**config.mk**
```make
export PLATFORM = ihp-sg13g2
export DESIGN_NAME = branch_resolve_q_flat
export DESIGN_NICKNAME = d
export VERILOG_FILES = /design/src/rtl/branch_resolve_q_if.sv /design/src/rtl/branch_resolve_q.sv /design/src/flat_wrapper.sv
export SDC_FILE = /design/constraint.sdc
export NUM_CORES = 1
export LEC_CHECK = 0
export BUFFER_PORTS_ARGS = -buffer_cell sg13g2_buf_2
export CORE_ASPECT_RATIO = 1.1
export CORE_MARGIN = 17
export CORE_UTILIZATION = 35
export DETAILED_ROUTE_END_ITERATION = 8
export MAX_ROUTING_LAYER = Metal4
export PLACE_DENSITY = 0.59
export RECOVER_POWER = 50
export SETUP_SLACK_MARGIN = 0.5
export SYNTH_ARGS = -nofsm -noshare
export SYNTH_HDL_FRONTEND = slang
export SYNTH_SLANG_ARGS = --single-unit
```
**constraint.sdc**
```tcl
create_clock -name clk -period 2.05 [get_ports clk]
set_clock_uncertainty 0.1 [all_clocks]
set_input_delay 0 -clock clk [delete_from_list [all_inputs] [get_ports clk]]
set_output_delay 0 -clock clk [all_outputs]
set_load 0.02 [all_outputs]
```
**src/rtl/branch_resolve_q_if.sv**
```systemverilog
// Fetch/execute/predictor-facing bundle of the branch resolution queue.
// The slave modport is the queue side. The master modport is the fetch/execute/PHT side.
interface branch_resolve_q_if #(
   parameter int IDX_W = 8,
   parameter int DEPTH = 8
);
   localparam int TAG_W = $clog2(DEPTH);

   logic             alloc_valid;
   logic [IDX_W-1:0] alloc_pc;
   logic             alloc_pred;
   logic [IDX_W-1:0] alloc_target;
   logic             alloc_ready;
   logic [TAG_W-1:0] alloc_tag;
   logic             res_valid;
   logic [TAG_W-1:0] res_tag;
   logic             res_taken;
   logic             upd_valid;
   logic [IDX_W-1:0] upd_pc;
   logic             upd_taken;
   logic             mispred_valid;
   logic [IDX_W-1:0] redirect_pc;
   logic [15:0]      stat_branches;
   logic [15:0]      stat_mispreds;

   modport master (
      output alloc_valid, alloc_pc, alloc_pred, alloc_target, res_valid, res_tag, res_taken,
      input  alloc_ready, alloc_tag, upd_valid, upd_pc, upd_taken, mispred_valid, redirect_pc,
             stat_branches, stat_mispreds
   );

   modport slave (
      input  alloc_valid, alloc_pc, alloc_pred, alloc_target, res_valid, res_tag, res_taken,
      output alloc_ready, alloc_tag, upd_valid, upd_pc, upd_taken, mispred_valid, redirect_pc,
             stat_branches, stat_mispreds
   );
endinterface

```
**src/rtl/branch_resolve_q.sv**
```systemverilog
// In-order branch resolution queue. Entries are allocated at fetch and resolved out of order.
// They retire in order into PHT training, and a mispredict retirement flushes the queue. Optional stats: BRQ_STATS_EN.
module branch_resolve_q #(
   parameter int INSTR_MEM_IDX_W = 8,
   parameter int DEPTH           = 8
) (
   input logic clk,
   input logic rst_n,
   branch_resolve_q_if.slave bus
);
   localparam int IDX_W = INSTR_MEM_IDX_W;
   localparam int TAG_W = $clog2(DEPTH);

   typedef logic [IDX_W-1:0] idx_t;
   typedef logic [TAG_W:0]   ptr_t;

   logic [DEPTH-1:0] vld_q, vld_d, rsv_q, rsv_d;
   logic [DEPTH-1:0] pred_q, tkn_q;
   idx_t             pc_q  [DEPTH];
   idx_t             tgt_q [DEPTH];
   ptr_t             head_q, head_d, tail_q, tail_d;

   logic             upd_valid_q, upd_taken_q, mispred_valid_q;
   idx_t             upd_pc_q, redirect_pc_q;

   logic [TAG_W-1:0] head_idx, tail_idx;
   logic             full, empty, retire, mispred, alloc_fire, res_fire;

   function automatic idx_t redirect_of(input logic taken, input idx_t pc, input idx_t tgt);
      return taken ? tgt : pc + idx_t'(1);
   endfunction

   assign head_idx   = head_q[TAG_W-1:0];
   assign tail_idx   = tail_q[TAG_W-1:0];
   assign full       = (head_q[TAG_W] != tail_q[TAG_W]) && (head_idx == tail_idx);
   assign empty      = (head_q == tail_q);
   assign retire     = !empty && vld_q[head_idx] && rsv_q[head_idx];
   assign mispred    = retire && (tkn_q[head_idx] != pred_q[head_idx]);
   // Fetch traffic in the cycle of a mispredict pop is wrong-path and is dropped
   assign alloc_fire = bus.alloc_valid && !full && !mispred;
   assign res_fire   = bus.res_valid && vld_q[bus.res_tag] && !rsv_q[bus.res_tag];

   assign bus.alloc_ready   = !full;
   assign bus.alloc_tag     = tail_idx;
   assign bus.upd_valid     = upd_valid_q;
   assign bus.upd_pc        = upd_pc_q;
   assign bus.upd_taken     = upd_taken_q;
   assign bus.mispred_valid = mispred_valid_q;
   assign bus.redirect_pc   = redirect_pc_q;

   always_comb begin
      vld_d  = vld_q;
      rsv_d  = rsv_q;
      head_d = head_q;
      tail_d = tail_q;
      if (res_fire) rsv_d[bus.res_tag] = 1'b1;
      if (alloc_fire) begin
         vld_d[tail_idx] = 1'b1;
         rsv_d[tail_idx] = 1'b0;
         tail_d          = tail_q + ptr_t'(1);
      end
      if (retire) begin
         vld_d[head_idx] = 1'b0;
         head_d          = head_q + ptr_t'(1);
      end
      // Flush overrides everything above, including same-cycle resolves of younger entries
      if (mispred) begin
         vld_d  = '0;
         tail_d = head_q + ptr_t'(1);
      end
   end

   always_ff @(posedge clk) begin
      if (alloc_fire) begin
         pc_q[tail_idx]   <= bus.alloc_pc;
         tgt_q[tail_idx]  <= bus.alloc_target;
         pred_q[tail_idx] <= bus.alloc_pred;
      end
      if (res_fire) tkn_q[bus.res_tag] <= bus.res_taken;
   end

   always_ff @(posedge clk or negedge rst_n) begin
      if (!rst_n) begin
         vld_q           <= '0;
         rsv_q           <= '0;
         head_q          <= '0;
         tail_q          <= '0;
         upd_valid_q     <= 1'b0;
         upd_pc_q        <= '0;
         upd_taken_q     <= 1'b0;
         mispred_valid_q <= 1'b0;
         redirect_pc_q   <= '0;
      end else begin
         vld_q           <= vld_d;
         rsv_q           <= rsv_d;
         head_q          <= head_d;
         tail_q          <= tail_d;
         upd_valid_q     <= retire;
         mispred_valid_q <= mispred;
         if (retire) begin
            upd_pc_q    <= pc_q[head_idx];
            upd_taken_q <= tkn_q[head_idx];
         end
         if (mispred) redirect_pc_q <= redirect_of(tkn_q[head_idx], pc_q[head_idx], tgt_q[head_idx]);
      end
   end

`ifdef BRQ_STATS_EN
   logic [15:0] stat_br_q, stat_mis_q;

   function automatic logic [15:0] sat_inc(input logic [15:0] v);
      return (v == 16'hFFFF) ? v : v + 16'd1;
   endfunction

   always_ff @(posedge clk or negedge rst_n) begin
      if (!rst_n) begin
         stat_br_q  <= '0;
         stat_mis_q <= '0;
      end else begin
         if (retire)  stat_br_q  <= sat_inc(stat_br_q);
         if (mispred) stat_mis_q <= sat_inc(stat_mis_q);
      end
   end

   assign bus.stat_branches = stat_br_q;
   assign bus.stat_mispreds = stat_mis_q;
`else
   assign bus.stat_branches = 16'd0;
   assign bus.stat_mispreds = 16'd0;
`endif
endmodule
```
**src/flat_wrapper.sv**
```systemverilog
// flat-port wrapper written by rule: the top's interface ports become plain ports
module branch_resolve_q_flat 
#(
   parameter int INSTR_MEM_IDX_W = 8,
   parameter int DEPTH           = 8
)
  (clk, rst_n, bus_alloc_valid, bus_alloc_pc, bus_alloc_pred, bus_alloc_target, bus_res_valid, bus_res_tag, bus_res_taken, bus_alloc_ready, bus_alloc_tag, bus_upd_valid, bus_upd_pc, bus_upd_taken, bus_mispred_valid, bus_redirect_pc, bus_stat_branches, bus_stat_mispreds);
  branch_resolve_q_if #(.DEPTH(DEPTH)) bus_i ();
  input logic clk;
  input logic rst_n;
  input wire logic [$bits(bus_i.alloc_valid)-1:0] bus_alloc_valid;
  input wire logic [$bits(bus_i.alloc_pc)-1:0] bus_alloc_pc;
  input wire logic [$bits(bus_i.alloc_pred)-1:0] bus_alloc_pred;
  input wire logic [$bits(bus_i.alloc_target)-1:0] bus_alloc_target;
  input wire logic [$bits(bus_i.res_valid)-1:0] bus_res_valid;
  input wire logic [$bits(bus_i.res_tag)-1:0] bus_res_tag;
  input wire logic [$bits(bus_i.res_taken)-1:0] bus_res_taken;
  output wire logic [$bits(bus_i.alloc_ready)-1:0] bus_alloc_ready;
  output wire logic [$bits(bus_i.alloc_tag)-1:0] bus_alloc_tag;
  output wire logic [$bits(bus_i.upd_valid)-1:0] bus_upd_valid;
  output wire logic [$bits(bus_i.upd_pc)-1:0] bus_upd_pc;
  output wire logic [$bits(bus_i.upd_taken)-1:0] bus_upd_taken;
  output wire logic [$bits(bus_i.mispred_valid)-1:0] bus_mispred_valid;
  output wire logic [$bits(bus_i.redirect_pc)-1:0] bus_redirect_pc;
  output wire logic [$bits(bus_i.stat_branches)-1:0] bus_stat_branches;
  output wire logic [$bits(bus_i.stat_mispreds)-1:0] bus_stat_mispreds;
  assign bus_i.alloc_valid = bus_alloc_valid;
  assign bus_i.alloc_pc = bus_alloc_pc;
  assign bus_i.alloc_pred = bus_alloc_pred;
  assign bus_i.alloc_target = bus_alloc_target;
  assign bus_i.res_valid = bus_res_valid;
  assign bus_i.res_tag = bus_res_tag;
  assign bus_i.res_taken = bus_res_taken;
  assign bus_alloc_ready = bus_i.alloc_ready;
  assign bus_alloc_tag = bus_i.alloc_tag;
  assign bus_upd_valid = bus_i.upd_valid;
  assign bus_upd_pc = bus_i.upd_pc;
  assign bus_upd_taken = bus_i.upd_taken;
  assign bus_mispred_valid = bus_i.mispred_valid;
  assign bus_redirect_pc = bus_i.redirect_pc;
  assign bus_stat_branches = bus_i.stat_branches;
  assign bus_stat_mispreds = bus_i.stat_mispreds;
  branch_resolve_q #(.INSTR_MEM_IDX_W(INSTR_MEM_IDX_W), .DEPTH(DEPTH)) u_core (.clk(clk), .rst_n(rst_n), .bus(bus_i));
endmodule
```
==> flow_summary_export.csv <==
group,metric,value,unit
critical_path,worst_path_max_delay_cell,"sg13g2_a221oi_1",
route,antenna_left,0,
critical_path,crit_end_element,"register",
placed_design,dpl_cell_area,0.0185,sq mm
critical_path,criticalPathCategory,"reg2reg",
yosys,post_synth_instance_area,0.0171,sq mm
sta,clock.fmax,476,MHz
route,vias,7046,
yosys,synth.distinct_cells,37,
sta,timing.final.setup_violations,59,
sta,maxSlewViolCount,0,
cells_and_area,nFillCells,2567,
critical_path,rr_startpoint,"u_core.head_q[0]$_DFFE_PN0P_",
global_route,grt_start_max_net_pins,17,
power_and_ir_drop,net_switching_power,0.00504,W
clocking,path_clk_slew,0.03,ns
clocking,cts.sink_count,187,
placed_design,routabilityCongestion,0.595,
global_route,first_global_vias,7305,
global_route,grt.overflow.total,0,
power_and_ir_drop,power.share.switching,26.5,%
sta,worst-slew-pin-transition,0.310,ns
power_and_ir_drop,power_report.internal_total,0.0140,W
power_and_ir_drop,p_comb_share,38.7,%
yosys,ranking_of_synthesized_cells_by_area,"sg13g2_dfrbpq_1 (53%), sg13g2_mux2_1 (20%), sg13g2_buf_1 (3.0%), sg13g2_buf_8 (2.5%), sg13g2_mux4_1 (2.2%)",
route,drt_pass1_iterations,4,
sta,fin_crit,2.10,ns
die,initial_utilization,35.9,%
placed_design,place.detailed.hpwl,25700,um
power_and_ir_drop,seq_power_share,43.0,%
global_route,grtUsagemetal2,18.1,%
critical_path,cp_data_arrival_time,2.26,ns
global_route,metal4_layer_usage_reported_by_global_route,0.116,%
clocking,cts_tree,"done",
global_route,groute.layer.metal3.usage,11.9,%
die,fp.dieH,266,um
clocking,cts_made_buffers,49,
status,violations,"fanout limit, setup timing",
sta,fanout_violations,1,
die,row_count,60,
critical_path,critical_path.cell_chain,"mux2_1, a22oi_1, nand3_1, a221oi_1, or2_2, inv_8, buf_8, nor2_2, buf_8, buf_16, mux2_1",
cells_and_area,areaGrowthSynthToFinish,33.7,%
route,route.detailed.drc,0,
yosys,syn-instance-count,786,
global_route,grt_pass1_wl,54000,um
cells_and_area,design_area,0.0229,sq mm
placed_design,post-place-cells,1000,
critical_path,crit_buf_inv,4,
critical_path,setup.worst_path.start,"u_core.head_q[0]$_DFFE_PN0P_",
global_route,antenna_found_initial,0,
status,run_status,"complete, but fails checks",
route,detailedRoute.firstIterationViolations,453,
cells_and_area,insertedDiodeCount,0,
power_and_ir_drop,vdd_drop_max,7230,uV
yosys,number_of_synthesized_register_bits,187,
cells_and_area,fin_nets,1196,
cells_and_area,final_core_util,48.0,%
die,core_area,0.0477,sq mm
yosys,synth_largest_type_area_fraction,53.5,%
route,wl_per_cell,32.1,um
sta,rsz_0062_raised_after_global_routing,"yes",
cells_and_area,layout_common_cells,"sg13g2_mux2_1 (190), sg13g2_dfrbpq_1 (184), sg13g2_tiehi (144)",
critical_path,cpPeakStageDelay,0.27,ns
die,die_extent_in_x,245,um
die,fp.dieArea,0.0652,sq mm
sta,post-route-period-util,103,%
die,io-pin-count,80,
sta,maxSlewHeadroom,87.6,%
placed_design,count_of_buffers_from_port_buffering,47,
clocking,clk_latency,0.38,ns
route,drt-total-wl,37700,um
clocking,ctsRootBufferMaster,"sg13g2_buf_8",
critical_path,timing.critical_path.max_delay_family,"simple AND/OR/NAND/NOR gates",
power_and_ir_drop,leakage,1770,nW
yosys,syn_area_per_cell,21.8,sq um
sta,hold_viol,0,
clocking,cts_max_path_buffers,3,
cells_and_area,most_common_cell_after_layout_fill_and_taps_aside,"sg13g2_mux2_1",
run,cap_viol_max_count,0,
yosys,ys_seq_area_share,53.5,%
sta,worst_hold_slack,0.0681,ns
cells_and_area,post_route_cells_drive_above_1_share,19.3,%
global_route,globalRoute.busiestLayer,"Metal2",
route,drt-vias-per-instance,6.00,
yosys,synth_top_cell_by_area,"sg13g2_dfrbpq_1",
yosys,synth-warning-count,1,
critical_path,critical_path.startpoint_type,"register",
power_and_ir_drop,power_frac_clock,18.4,%
sta,setup-tns-final,-1.58,ns
global_route,grt_use_total,10.2,%
worst_hold_path,min_path_type,"in2reg",
cells_and_area,number_of_standard_cells_in_the_layout_taps_in_and_fillers_out,1174,
critical_path,timing.critical_path.required,2.21,ns
critical_path,crit_path_max_fanout,8,
power_and_ir_drop,cellPowerDensity,830,mW/mm^2
worst_hold_path,hold_start,"bus_res_tag[0]",
die,floorplan.tapcells,0,
sta,timing.final.ws_setup,-0.0529,ns
clocking,cts_max_level,5,
flip-flops by register name (all words and copies together), names as in the netlist:
| signal | cells |
|---|---|
| u_core.tgt_q | 64 |
| u_core.tail_q | 4 |
| u_core.bus.upd_pc | 8 |
| u_core.bus.upd_taken | 1 |
| u_core.pred_q | 8 |
| u_core.pc_q | 64 |
| u_core.bus.mispred_valid | 1 |
| u_core.bus.redirect_pc | 8 |
| u_core.tkn_q | 8 |
| u_core.vld_q | 8 |
| u_core.head_q | 4 |
| u_core.bus.upd_valid | 1 |
| u_core.rsv_q | 8 |
worst reg2reg max path, delay by kind of cell, from the launching register on:
family	cells	stage delay, ns
simple gates	3	0.50
compound gates	2	0.44
buf+inv	4	0.34
mux	2	0.34
flops	1	0.24
logic make-up (layout without fill, tap and decap cells):
| family | Yosys count | in the layout | share of synthesized area (%) |
|---|---|---|---|
| AOI/OAI and AO/OA | 113 | 113 | 6.89 |
| muxes | 201 | 201 | 22.5 |
| other | 2 | 176 | 0.0847 |
| xor gates and xnor gates | 18 | 18 | 1.53 |
| and+or+nand+nor | 133 | 133 | 7.08 |
| buffers and inverters | 132 | 346 | 8.48 |
| DFF | 187 | 187 | 53.5 |
cell type report:
| class | count | area [sq um] | area share (%) |
|---|---|---|---|
| Sequential cell | 187 | 9170 | 40.0 |
| Multi-Input combinational cell | 465 | 6640 | 29.0 |
| Timing Repair Buffer | 266 | 4100 | 17.9 |
| Clock buffer | 49 | 1500 | 6.57 |
| Tie cell | 176 | 1280 | 5.58 |
| Inverter | 26 | 183 | 0.800 |
| Clock inverter | 5 | 27.2 | 0.119 |
metal layers:
layer / vias to the layer above / wire length [um]
Metal1: 3498 / -
Metal2: 3303 / 19200
Metal3: 245 / 16500
Metal4: 0 / 1990
Metal5: - / 0
stage by stage:
stage / worst slack (ns) / power, W
after floorplan: 0.262 / 0.0121
after global placement: 0.00232 / 0.0134
after detailed placement: -0.0324 / 0.0135
after CTS: 0.140 / 0.0181
after global routing: -0.176 / 0.0198
final: -0.0529 / 0.0190
power by group through the flow:
stage / registers (W) / clock network, W / logic (W)
5_1_grt: 0.00834 / 0.00367 / 0.00784
3_5_place_dp: 0.00822 / 0 / 0.00527
2_1_floorplan: 0.00796 / 0 / 0.00417
6_report: 0.00818 / 0.00349 / 0.00735
4_1_cts: 0.00819 / 0.00351 / 0.00642
3_3_place_gp: 0.00821 / 0 / 0.00524
synthesized netlist by cell type, drive strengths merged:
master,n
mux2,191
dfrbpq,187
buf,106
a21oi,35
a22oi,35
nand2,28
nor2,27
inv,26
o21ai,24
nand3,15
nor2b,15
a221oi,13
and2,13
mux4,10
xor2,10
xnor2,8
nand2b,7
nand3b,7
a21o,6
or2,6
and3,5
and4,3
nor3,2
nor4,2
nand4,1
or3,1
or4,1
tiehi,1
tielo,1
what timing repair did:
| action | CTS | global route |
|---|---|---|
| hold buffers | 22 | 1 |
| resized for setup | 142 | 74 |
| setup buffers | 73 | 24 |
| pin swaps | 34 | 23 |
| hold endpoints to repair | 173 | 8 |
| endpoints found under the setup margin | 178 | 177 |
worst paths after layout:
path	to	slack [ns]	cells after the start
max	u_core.tgt_q[7][3]$_DFFE_PP_	-0.05	11
min	u_core.rsv_q[5]$_DFF_PN0_	0.07	5
max reg2reg	u_core.tgt_q[7][3]$_DFFE_PP_	-0.05	11
min reg2reg	u_core.bus.upd_pc[1]$_DFFE_PN0P_	0.20	2
max in group asynchronous	u_core.vld_q[3]$_DFF_PN0_	1.11	4
min in group asynchronous	u_core.rsv_q[1]$_DFF_PN0_	0.16	2
Note: power is estimated with default switching activity, not from simulation.
